File: config.mk
export PLATFORM = ihp-sg13g2
export DESIGN_NAME = ex_hazard_ctrl_flat
export DESIGN_NICKNAME = d
export VERILOG_FILES = /design/src/rtl/ex_hazard_ctrl_pkg.sv /design/src/rtl/ex_hazard_ctrl_if.sv /design/src/rtl/ex_hazard_ctrl_fwd_sel.sv /design/src/rtl/ex_hazard_ctrl.sv /design/src/flat_wrapper.sv
export SDC_FILE = /design/constraint.sdc
export NUM_CORES = 1
export LEC_CHECK = 0
export ABC_AREA = 1
export BUFFER_PORTS_ARGS = -buffer_cell sg13g2_buf_2
export CAP_MARGIN = 20
export CORE_UTILIZATION = 51
export CTS_CLUSTER_DIAMETER = 200
export DETAILED_ROUTE_END_ITERATION = 8
export MAX_ROUTING_LAYER = Metal4
export PLACE_DENSITY_LB_ADDON = 0.08
export SYNTH_ARGS = -nofsm -noshare
export SYNTH_HDL_FRONTEND = slang
export SYNTH_SLANG_ARGS = --single-unit
export TNS_END_PERCENT = 1
File: constraint.sdc
create_clock -name clk -period 1.92 [get_ports clk]
set_clock_uncertainty 0.05 [all_clocks]
set_input_delay 0.192 -clock clk [delete_from_list [all_inputs] [get_ports clk]]
set_output_delay 0.192 -clock clk [all_outputs]
set_load 0.1 [all_outputs]
File: src/rtl/ex_hazard_ctrl_pkg.sv
// Shared encodings for the EX-stage hazard controller: forwarding selects and FSM states.
package ex_hazard_ctrl_pkg;

    localparam int REG_W = 5;

    typedef enum logic [1:0] {
        FWD_REG = 2'b00,
        FWD_WB  = 2'b01,
        FWD_MEM = 2'b10
    } fwd_t;

    typedef enum logic {
        ST_RUN     = 1'b0,
        ST_MC_BUSY = 1'b1
    } state_t;

    // Register $0 is hardwired to zero, so a write to it never produces a hazard.
    function automatic logic dst_hit(input logic we, input logic [REG_W-1:0] dst,
                                     input logic [REG_W-1:0] src);
        return we && (dst != '0) && (dst == src);
    endfunction

endpackage

File: src/rtl/ex_hazard_ctrl_if.sv
// Pipeline-status inputs and pipeline-control outputs of the EX hazard controller.
interface ex_hazard_ctrl_if #(
    parameter int PERF_W = 16
);
    import ex_hazard_ctrl_pkg::*;

    logic [REG_W-1:0]  id_rs;
    logic [REG_W-1:0]  id_rt;
    logic              id_uses_rs;
    logic              id_uses_rt;
    logic              ex_valid;
    logic [REG_W-1:0]  ex_rs;
    logic [REG_W-1:0]  ex_rt;
    logic              ex_alu_src;
    logic [REG_W-1:0]  ex_dst;
    logic              ex_reg_write;
    logic              ex_mem_read;
    logic              ex_mc_op;
    logic [REG_W-1:0]  mem_dst;
    logic              mem_reg_write;
    logic [REG_W-1:0]  wb_dst;
    logic              wb_reg_write;
    logic              flush;

    logic [1:0]        Aforward;
    logic [1:0]        Bforward;
    logic              pc_write;
    logic              ifid_write;
    logic              ifid_flush;
    logic              idex_bubble;
    logic              ex_flush;
    logic              pipe_hold;
    logic              mc_done;
    logic [PERF_W-1:0] stall_cnt;

    modport master (
        output id_rs, id_rt, id_uses_rs, id_uses_rt, ex_valid, ex_rs, ex_rt, ex_alu_src,
               ex_dst, ex_reg_write, ex_mem_read, ex_mc_op, mem_dst, mem_reg_write,
               wb_dst, wb_reg_write, flush,
        input  Aforward, Bforward, pc_write, ifid_write, ifid_flush, idex_bubble,
               ex_flush, pipe_hold, mc_done, stall_cnt
    );

    modport slave (
        input  id_rs, id_rt, id_uses_rs, id_uses_rt, ex_valid, ex_rs, ex_rt, ex_alu_src,
               ex_dst, ex_reg_write, ex_mem_read, ex_mc_op, mem_dst, mem_reg_write,
               wb_dst, wb_reg_write, flush,
        output Aforward, Bforward, pc_write, ifid_write, ifid_flush, idex_bubble,
               ex_flush, pipe_hold, mc_done, stall_cnt
    );

endinterface

File: src/rtl/ex_hazard_ctrl_fwd_sel.sv
// One operand's forwarding select; MEM result beats WB result.
// Purely combinational; en=0 forces the register-file path.
module ex_hazard_ctrl_fwd_sel
    import ex_hazard_ctrl_pkg::*;
(
    input  logic             en,
    input  logic [REG_W-1:0] src,
    input  logic [REG_W-1:0] mem_dst,
    input  logic             mem_reg_write,
    input  logic [REG_W-1:0] wb_dst,
    input  logic             wb_reg_write,
    output fwd_t             sel
);

    always_comb begin
        sel = FWD_REG;
        if (en) begin
            if (dst_hit(mem_reg_write, mem_dst, src)) begin
                sel = FWD_MEM;
            end else if (dst_hit(wb_reg_write, wb_dst, src)) begin
                sel = FWD_WB;
            end
        end
    end

endmodule

File: src/rtl/ex_hazard_ctrl.sv
// EX-stage sequencer: operand forwarding, load-use bubbles, multi-cycle freeze, flush, stall counter.
// Controls are combinational from current inputs and FSM state; stall_cnt updates one cycle later.
module ex_hazard_ctrl
    import ex_hazard_ctrl_pkg::*;
#(
    parameter int MC_CYCLES = 4,
    parameter int CNT_W     = 4,
    parameter int PERF_W    = 16
) (
    input  logic             clk,
    input  logic             rst,
    ex_hazard_ctrl_if.slave  bus
);

    state_t            state, state_nxt;
    logic [CNT_W-1:0]  cnt, cnt_nxt;
    logic [PERF_W-1:0] stall_q;

    logic luh;
    logic pc_write, ifid_write, ifid_flush, idex_bubble, ex_flush, pipe_hold, mc_done;
    fwd_t a_sel, b_sel;

    ex_hazard_ctrl_fwd_sel u_fwd_a (
        .en            (rst),
        .src           (bus.ex_rs),
        .mem_dst       (bus.mem_dst),
        .mem_reg_write (bus.mem_reg_write),
        .wb_dst        (bus.wb_dst),
        .wb_reg_write  (bus.wb_reg_write),
        .sel           (a_sel)
    );

    // An immediate B operand never takes a forwarded register value.
    ex_hazard_ctrl_fwd_sel u_fwd_b (
        .en            (rst && !bus.ex_alu_src),
        .src           (bus.ex_rt),
        .mem_dst       (bus.mem_dst),
        .mem_reg_write (bus.mem_reg_write),
        .wb_dst        (bus.wb_dst),
        .wb_reg_write  (bus.wb_reg_write),
        .sel           (b_sel)
    );

    assign luh = bus.ex_valid && bus.ex_mem_read && (bus.ex_dst != '0)
               && ((bus.id_uses_rs && (bus.id_rs == bus.ex_dst))
                || (bus.id_uses_rt && (bus.id_rt == bus.ex_dst)));

    always_comb begin
        state_nxt   = state;
        cnt_nxt     = cnt;
        pc_write    = 1'b1;
        ifid_write  = 1'b1;
        ifid_flush  = 1'b0;
        idex_bubble = 1'b0;
        ex_flush    = 1'b0;
        pipe_hold   = 1'b0;
        mc_done     = 1'b0;
        if (!rst) begin
            state_nxt = ST_RUN;
            cnt_nxt   = '0;
        end else if (bus.flush) begin
            ifid_flush  = 1'b1;
            idex_bubble = 1'b1;
            ex_flush    = 1'b1;
            state_nxt   = ST_RUN;
            cnt_nxt     = '0;
        end else begin
            unique case (state)
                ST_RUN: begin
                    if (bus.ex_valid && bus.ex_mc_op) begin
                        pipe_hold  = 1'b1;
                        pc_write   = 1'b0;
                        ifid_write = 1'b0;
                        cnt_nxt    = CNT_W'(MC_CYCLES - 2);
                        state_nxt  = ST_MC_BUSY;
                    end else if (luh) begin
                        pc_write    = 1'b0;
                        ifid_write  = 1'b0;
                        idex_bubble = 1'b1;
                    end
                end
                ST_MC_BUSY: begin
                    // Load-use is not evaluated here; it is re-checked once back in RUN.
                    if (cnt != '0) begin
                        pipe_hold  = 1'b1;
                        pc_write   = 1'b0;
                        ifid_write = 1'b0;
                        cnt_nxt    = cnt - CNT_W'(1);
                    end else begin
                        mc_done   = 1'b1;
                        state_nxt = ST_RUN;
                    end
                end
                default: state_nxt = ST_RUN;
            endcase
        end
    end

    always_ff @(posedge clk or negedge rst) begin
        if (!rst) begin
            state   <= ST_RUN;
            cnt     <= '0;
            stall_q <= '0;
        end else begin
            state <= state_nxt;
            cnt   <= cnt_nxt;
            if (!pc_write && (stall_q != '1)) begin
                stall_q <= stall_q + PERF_W'(1);
            end
        end
    end

    assign bus.Aforward    = a_sel;
    assign bus.Bforward    = b_sel;
    assign bus.pc_write    = pc_write;
    assign bus.ifid_write  = ifid_write;
    assign bus.ifid_flush  = ifid_flush;
    assign bus.idex_bubble = idex_bubble;
    assign bus.ex_flush    = ex_flush;
    assign bus.pipe_hold   = pipe_hold;
    assign bus.mc_done     = mc_done;
    assign bus.stall_cnt   = stall_q;

endmodule

File: src/flat_wrapper.sv
// flat-port wrapper written by rule: the top's interface ports become plain ports
module ex_hazard_ctrl_flat import ex_hazard_ctrl_pkg::*;
#(
    parameter int MC_CYCLES = 4,
    parameter int CNT_W     = 4,
    parameter int PERF_W    = 16
)
  (clk, rst, bus_id_rs, bus_id_rt, bus_id_uses_rs, bus_id_uses_rt, bus_ex_valid, bus_ex_rs, bus_ex_rt, bus_ex_alu_src, bus_ex_dst, bus_ex_reg_write, bus_ex_mem_read, bus_ex_mc_op, bus_mem_dst, bus_mem_reg_write, bus_wb_dst, bus_wb_reg_write, bus_flush, bus_Aforward, bus_Bforward, bus_pc_write, bus_ifid_write, bus_ifid_flush, bus_idex_bubble, bus_ex_flush, bus_pipe_hold, bus_mc_done, bus_stall_cnt);
  ex_hazard_ctrl_if #(.PERF_W(PERF_W)) bus_i ();
  input  logic clk;
  input  logic rst;
  input wire logic [$bits(bus_i.id_rs)-1:0] bus_id_rs;
  input wire logic [$bits(bus_i.id_rt)-1:0] bus_id_rt;
  input wire logic [$bits(bus_i.id_uses_rs)-1:0] bus_id_uses_rs;
  input wire logic [$bits(bus_i.id_uses_rt)-1:0] bus_id_uses_rt;
  input wire logic [$bits(bus_i.ex_valid)-1:0] bus_ex_valid;
  input wire logic [$bits(bus_i.ex_rs)-1:0] bus_ex_rs;
  input wire logic [$bits(bus_i.ex_rt)-1:0] bus_ex_rt;
  input wire logic [$bits(bus_i.ex_alu_src)-1:0] bus_ex_alu_src;
  input wire logic [$bits(bus_i.ex_dst)-1:0] bus_ex_dst;
  input wire logic [$bits(bus_i.ex_reg_write)-1:0] bus_ex_reg_write;
  input wire logic [$bits(bus_i.ex_mem_read)-1:0] bus_ex_mem_read;
  input wire logic [$bits(bus_i.ex_mc_op)-1:0] bus_ex_mc_op;
  input wire logic [$bits(bus_i.mem_dst)-1:0] bus_mem_dst;
  input wire logic [$bits(bus_i.mem_reg_write)-1:0] bus_mem_reg_write;
  input wire logic [$bits(bus_i.wb_dst)-1:0] bus_wb_dst;
  input wire logic [$bits(bus_i.wb_reg_write)-1:0] bus_wb_reg_write;
  input wire logic [$bits(bus_i.flush)-1:0] bus_flush;
  output wire logic [$bits(bus_i.Aforward)-1:0] bus_Aforward;
  output wire logic [$bits(bus_i.Bforward)-1:0] bus_Bforward;
  output wire logic [$bits(bus_i.pc_write)-1:0] bus_pc_write;
  output wire logic [$bits(bus_i.ifid_write)-1:0] bus_ifid_write;
  output wire logic [$bits(bus_i.ifid_flush)-1:0] bus_ifid_flush;
  output wire logic [$bits(bus_i.idex_bubble)-1:0] bus_idex_bubble;
  output wire logic [$bits(bus_i.ex_flush)-1:0] bus_ex_flush;
  output wire logic [$bits(bus_i.pipe_hold)-1:0] bus_pipe_hold;
  output wire logic [$bits(bus_i.mc_done)-1:0] bus_mc_done;
  output wire logic [$bits(bus_i.stall_cnt)-1:0] bus_stall_cnt;
  assign bus_i.id_rs = bus_id_rs;
  assign bus_i.id_rt = bus_id_rt;
  assign bus_i.id_uses_rs = bus_id_uses_rs;
  assign bus_i.id_uses_rt = bus_id_uses_rt;
  assign bus_i.ex_valid = bus_ex_valid;
  assign bus_i.ex_rs = bus_ex_rs;
  assign bus_i.ex_rt = bus_ex_rt;
  assign bus_i.ex_alu_src = bus_ex_alu_src;
  assign bus_i.ex_dst = bus_ex_dst;
  assign bus_i.ex_reg_write = bus_ex_reg_write;
  assign bus_i.ex_mem_read = bus_ex_mem_read;
  assign bus_i.ex_mc_op = bus_ex_mc_op;
  assign bus_i.mem_dst = bus_mem_dst;
  assign bus_i.mem_reg_write = bus_mem_reg_write;
  assign bus_i.wb_dst = bus_wb_dst;
  assign bus_i.wb_reg_write = bus_wb_reg_write;
  assign bus_i.flush = bus_flush;
  assign bus_Aforward = bus_i.Aforward;
  assign bus_Bforward = bus_i.Bforward;
  assign bus_pc_write = bus_i.pc_write;
  assign bus_ifid_write = bus_i.ifid_write;
  assign bus_ifid_flush = bus_i.ifid_flush;
  assign bus_idex_bubble = bus_i.idex_bubble;
  assign bus_ex_flush = bus_i.ex_flush;
  assign bus_pipe_hold = bus_i.pipe_hold;
  assign bus_mc_done = bus_i.mc_done;
  assign bus_stall_cnt = bus_i.stall_cnt;
  ex_hazard_ctrl #(.MC_CYCLES(MC_CYCLES), .CNT_W(CNT_W), .PERF_W(PERF_W)) u_core (.clk(clk), .rst(rst), .bus(bus_i));
endmodule
==> results_dict.tcl, run 1 <==
set metrics [dict create \
    status "completed" \
    seqPwrFrac_pct 56.6 \
    slew_violations 0 \
    ant_nets 0 \
    yosysTopAreaCell "dfrbpq_1" \
    hp-class "in2async" \
    cp-start-kind "flop" \
    std_cell_rows 19 \
    cts_setup_buffers 0 \
    initial_core_util_pct 54.2 \
    setup_viol_count_final 0 \
    clk_latency_ns 0.19 \
    port_buffers 72 \
    final_cell_mix "74 x buf_2, 44 x nand2_1, 30 x inv_1" \
    worst-setup-path-type "reg2reg" \
    p_leak_nw 123 \
    metal4WireLength_um 90 \
    slew_headroom_pct 90.8 \
    chipHeight_um 111 \
    grt_max_degree 9 \
    htree_levels 2 \
    r2r-end "u_core.bus.stall_cnt[4]$_DFFE_PN0P_" \
    clkSlewWorstSetupHoldPaths_ns 0.04 \
    worstSetupEndpointType "flop" \
    switchingPower_uw 325 \
    fanout_violations 0 \
    drtIter0Drc 86 \
    wl_metal3_um 2700 \
    worstPathArrival_ns 1.65 \
    crit_required_ns 1.94 \
    coreArea_sq_um 5450 \
    ys_seq_area_share_pct 34.8 \
    cts_tree "done" \
    vias_per_cell 5.26 \
    num_tap_cells 0 \
    ctsHoldBuffers 0 \
    syn_area_sq_um 2950 \
    crit_slowest_cell "dfrbpq_2" \
    internal_power_uw 830 \
    synthCells 230 \
    drc 0 \
    final_nets 363 \
    cts_root_buffer "buf_4" \
    cts_resized 0 \
    ys.warnings.count 1 \
    dieArea_sq_um 12300 \
    worstPathCellList "nand2_2 > nor3_2 > nand4_1 > nor3_2 > nand3_1 > nor3_2 > nand3_1 > buf_4 > buf_2 > nand3_1 > nand2_1" \
    dp.cells 309 \
    syn_nets 277 \
    p_comb_share_pct 26.1 \
    yosys.area.top_type_share_pct 34.8 \
    antenna_found_initial 0 \
    rsz0062_at_grt "no" \
    hold_slack_ns 0.171 \
    die_x_um 111 \
    ys_types 23 \
    power_frac_clock_pct 17.3 \
    grt_pass1_vias 1769 \
    numCtsBuffers 5 \
    fmax_mhz 613 \
    period_share_pct 84.9 \
    ys_ff_latch 21 \
    drt-metal2-wl_um 3470 \
    clock_path_buffers 2 \
    grt_usage_pct 10.0 \
    power-per-cell-area_nw_per_um2 310 \
    reg2reg_slack_ns 0.29 \
    ios 74 \
    cts_sinks 21 \
    antennaDiodeCount 0 \
    grt-ovfl-total 0 \
    syn2layout_area_growth_pct 26.4 \
    r2r-start "u_core.bus.stall_cnt[0]$_DFFE_PN0P_" \
    avgSynthCellArea_sq_um 12.8 \
    tightestPinTransition_ns 0.230 \
    final.min_clock_period_ns 1.63 \
    finalNonFillerCells 317 \
    wl_um 6260 \
    synth.top_cells.by_area "dfrbpq_1 35%, nand2_1 11%, xor2_1 9.3%, nand3_1 6.8%, xnor2_1 5.4%" \
    gp_congestion 0.669 \
    tns_ns 0 \
    via_count 1666 \
    drt-pass1-iter-count 4 \
    wl_per_cell_um 19.7 \
    drive_gt1_share_pct 28.7 \
    hold_viol_final 0 \
    ir_drop_mv 2.43 \
    rr_worst_depth 11 \
    cp_max_fo 8 \
    grt_pass1_wl_um 10200 \
    fill_cells 299 \
    cap_viol_max_count 0 \
    final_common_cell "buf_2" \
    switching_share_pct 28.2 \
    place_hpwl_um 5320 \
    max_stage_delay_ns 0.22 \
]
[kinds of logic (layout without fill, tap and decap cells)]
family                 count (synthesis)  count (layout)  share of synthesized area (%)
AO/OA/AOI/OAI                         20              20                           6.14
XOR/XNOR                              30              30                           14.7
buffers and inverters                 34             121                           7.74
flip-flops                            21              21                           34.8
AND/OR/NAND/NOR                      125             125                           36.5
[critical path, delay by kind of cell (launching register included)]
kind                   cells  cell delay, ns
DFF                        1            0.22
and+or+nand+nor            9            1.01
buffers and inverters      2            0.24
[power by group through the flow]
stage / combinational (mW) / sequential, mW / clock, mW
2_1_floorplan: 0.117 / 0.755 / 0
3_3_place_gp: 0.298 / 0.662 / 0
3_5_place_dp: 0.303 / 0.662 / 0
4_1_cts: 0.303 / 0.654 / 0.208
5_1_grt: 0.325 / 0.656 / 0.229
6_report: 0.302 / 0.654 / 0.199
[sequential cells by signal, indices dropped and copies added (netlist names)]
register	cells
u_core.bus.stall_cnt	16
u_core.cnt	4
u_core.state	1
[routing by layer]
| layer | vias to the layer above | GRT usage, % | part of all wire (%) |
|---|---|---|---|
| Metal5 | - | - | 0 |
| Metal1 | 928 | - | - |
| Metal3 | 25 | 11.3 | 43 |
| Metal4 | 0 | 0 | 1.4 |
| Metal2 | 713 | 18.2 | 55 |
[area by class of cell]
type	instances	area, sq um	share of cell area, %
inverters	28	154	4.13
clock buffers	5	72.6	1.94
repair buffers	85	758	20.3
flip-flops and latches	21	1040	27.7
clock inverters	3	16.3	0.437
multi-input cells	175	1700	45.4
[Yosys cell counts]
library cell / n
nand4_1: 5
nor2_1: 15
nor2b_1: 12
nand3_1: 22
buf_8: 1
nand2b_1: 3
nor4_1: 5
dfrbpq_1: 21
o21ai_1: 11
nand3b_1: 1
inv_1: 27
xnor2_1: 11
and3_1: 1
xor2_1: 19
buf_4: 2
a21oi_1: 9
inv_2: 1
buf_1: 3
nor3_2: 3
nand2_1: 44
nor3_1: 9
and2_1: 2
nand2_2: 3
[per-stage QoR]
step                      util [%]  total power [mW]  instance area [sq um]  setup WS, ns
after floorplan                  -             0.872                   2960        0.0366
after global placement        66.9             0.959                   3650         0.361
after detailed placement      66.9             0.964                   3650         0.302
after CTS                     68.6              1.16                   3730         0.280
after global routing          68.6              1.21                   3730         0.114
final                         68.6              1.16                   3730         0.290
[worst max path at each step]
| stage | startpoint | to |
|---|---|---|
| detailed placement | u_core.bus.stall_cnt[0]$_DFFE_PN0P_ | u_core.bus.stall_cnt[4]$_DFFE_PN0P_ |
| global placement | u_core.bus.stall_cnt[0]$_DFFE_PN0P_ | u_core.bus.stall_cnt[7]$_DFFE_PN0P_ |
| CTS | u_core.bus.stall_cnt[0]$_DFFE_PN0P_ | u_core.bus.stall_cnt[4]$_DFFE_PN0P_ |
| floorplan | u_core.bus.stall_cnt[1]$_DFFE_PN0P_ | u_core.bus.stall_cnt[4]$_DFFE_PN0P_ |
| global route | u_core.bus.stall_cnt[0]$_DFFE_PN0P_ | u_core.bus.stall_cnt[2]$_DFFE_PN0P_ |
| finish | u_core.bus.stall_cnt[0]$_DFFE_PN0P_ | u_core.bus.stall_cnt[4]$_DFFE_PN0P_ |
Note: power is estimated with default switching activity, not from simulation.
==> inputs of run 2 (changes only) <==
==> constraint.sdc (replaced) <==
create_clock -name clk -period 1.5 [get_ports clk]
set_clock_uncertainty 0.05 [all_clocks]
set_input_delay 0.15 -clock clk [delete_from_list [all_inputs] [get_ports clk]]
set_output_delay 0.15 -clock clk [all_outputs]
set_load 0.1 [all_outputs]
==> results_dict.tcl, run 2 (same netlist as run 1, synthesis figures left out) <==
set metrics [dict create \
    final.min_clock_period_ns 1.47 \
    cts_root_buffer "buf_4" \
    ant_nets 0 \
    wl_um 6240 \
    tightestPinTransition_ns 0.218 \
    wl_metal3_um 2750 \
    largest_register_ffs 16 \
    syn2layout_area_growth_pct 31.0 \
    via_count 1638 \
    period_share_pct 98.2 \
    fanout_violations 0 \
    grt_pass1_vias 1747 \
    numCtsBuffers 5 \
    ir_drop_mv 3.56 \
    rsz0062_at_grt "yes" \
    grt-ovfl-total 0 \
    vias_per_cell 4.99 \
    cts_sinks 21 \
    p_leak_nw 117 \
    drt-pass1-iter-count 4 \
    worstSetupEndpointType "flop" \
    drc 0 \
    clk_latency_ns 0.19 \
    hold_viol_final 0 \
    wl_per_cell_um 19.0 \
    setup_viol_count_final 0 \
    dp.cells 320 \
    crit_required_ns 1.53 \
    final_common_cell "buf_2" \
    power-per-cell-area_nw_per_um2 389 \
    gp_congestion 0.663 \
    slew_headroom_pct 91.3 \
    initial_core_util_pct 54.2 \
    slew_violations 0 \
    ctsHoldBuffers 0 \
    hp-class "in2async" \
    finalNonFillerCells 328 \
    worstPathArrival_ns 1.50 \
    final_nets 374 \
    final_cell_mix "74 x buf_2, 39 x nand2_1, 28 x inv_1" \
    drtIter0Drc 78 \
    metal4WireLength_um 25 \
    place_hpwl_um 5320 \
    drt-metal2-wl_um 3460 \
    drive_gt1_share_pct 30.5 \
    clkSlewWorstSetupHoldPaths_ns 0.04 \
    cts_tree "done" \
    place_ws_ns 0.0302 \
    grt_pass1_wl_um 10200 \
    coreArea_sq_um 5450 \
    std_cell_rows 19 \
    htree_levels 2 \
    status "completed" \
    grt_max_degree 9 \
    setup_slack_ns 0.0268 \
    die_x_um 111 \
    cap_viol_max_count 0 \
    num_tap_cells 0 \
    dieArea_sq_um 12300 \
    clock_path_buffers 2 \
    antennaDiodeCount 0 \
    chipHeight_um 111 \
    worst-setup-path-type "reg2reg" \
    total_power_mw 1.50 \
    antenna_found_initial 0 \
    fmax_mhz 679 \
    cp_max_fo 8 \
    ios 74 \
    cp-start-kind "flop" \
    port_buffers 72 \
    grt_usage_pct 10.1 \
]
run 2: cell types whose count changed in the layout (fill, tap and decap cells not counted), sizes merged:
| cell | previous run | this run |
|---|---|---|
| buf | 90 | 101 |
run 2: final cells by class:
type / count / area (sq um)
clock inverters: 3 / 16.3
flip-flops and latches: 21 / 1040
fillers: 294 / 1580
clock buffers: 5 / 72.6
inverters: 28 / 158
repair buffers: 96 / 871
multi-input cells: 175 / 1710
run 2: worst paths after layout:
check	slack, ns	depth (start not counted)	to	from
max	0.03	11	u_core.bus.stall_cnt[7]$_DFFE_PN0P_	u_core.bus.stall_cnt[1]$_DFFE_PN0P_
min	0.15	1	u_core.bus.stall_cnt[6]$_DFFE_PN0P_	rst
max reg2reg	0.03	11	u_core.bus.stall_cnt[7]$_DFFE_PN0P_	u_core.bus.stall_cnt[1]$_DFFE_PN0P_
min reg2reg	0.22	2	u_core.cnt[3]$_DFFE_PN0P_	u_core.cnt[3]$_DFFE_PN0P_
max in group asynchronous	0.99	2	u_core.bus.stall_cnt[1]$_DFFE_PN0P_	rst
min in group clk	0.15	4	u_core.cnt[2]$_DFFE_PN0P_	bus_flush
run 2: what timing repair did:
| action | CTS | global route |
|---|---|---|
| gates resized for setup | 0 | 7 |
| setup endpoints to repair | 0 | 18 |
| setup buffers | 0 | 0 |
run 2: per-stage QoR:
step                      instance area [sq um]  hold WS [ns]  utilization (%)  TNS [ns]
after floorplan                            2960         0.196                -     -5.64
after global placement                     3760         0.206             69.0         0
after detailed placement                   3760         0.214             69.0         0
after CTS                                  3850         0.140             70.6         0
after global routing                       3870         0.142             71.0     -1.22
final                                      3870         0.148             71.0         0
run 2: routing by layer:
| metal | part of all wire, % | GRT usage [%] |
|---|---|---|
| Metal5 | 0 | - |
| Metal4 | 0.40 | 0 |
| Metal3 | 44 | 11.5 |
| Metal2 | 55 | 18.5 |
run 2: power by group:
group / switching (mW) / internal, mW / total (mW)
sequential: 0.0141 / 0.811 / 0.825
combinational: 0.283 / 0.138 / 0.422
clock: 0.129 / 0.129 / 0.258
total: 0.427 / 1.08 / 1.50
run 2: critical path, stage by stage, from the launching register on:
cell and delay (ns):
dfrbpq_2 0.19, nand2_2 0.06, nor3_2 0.09, nand4_1 0.17, nor3_2 0.12, nand3_1 0.13
nor3_2 0.10, nand3_1 0.13, buf_4 0.13, buf_8 0.09, nand3_1 0.04, nand2_1 0.05
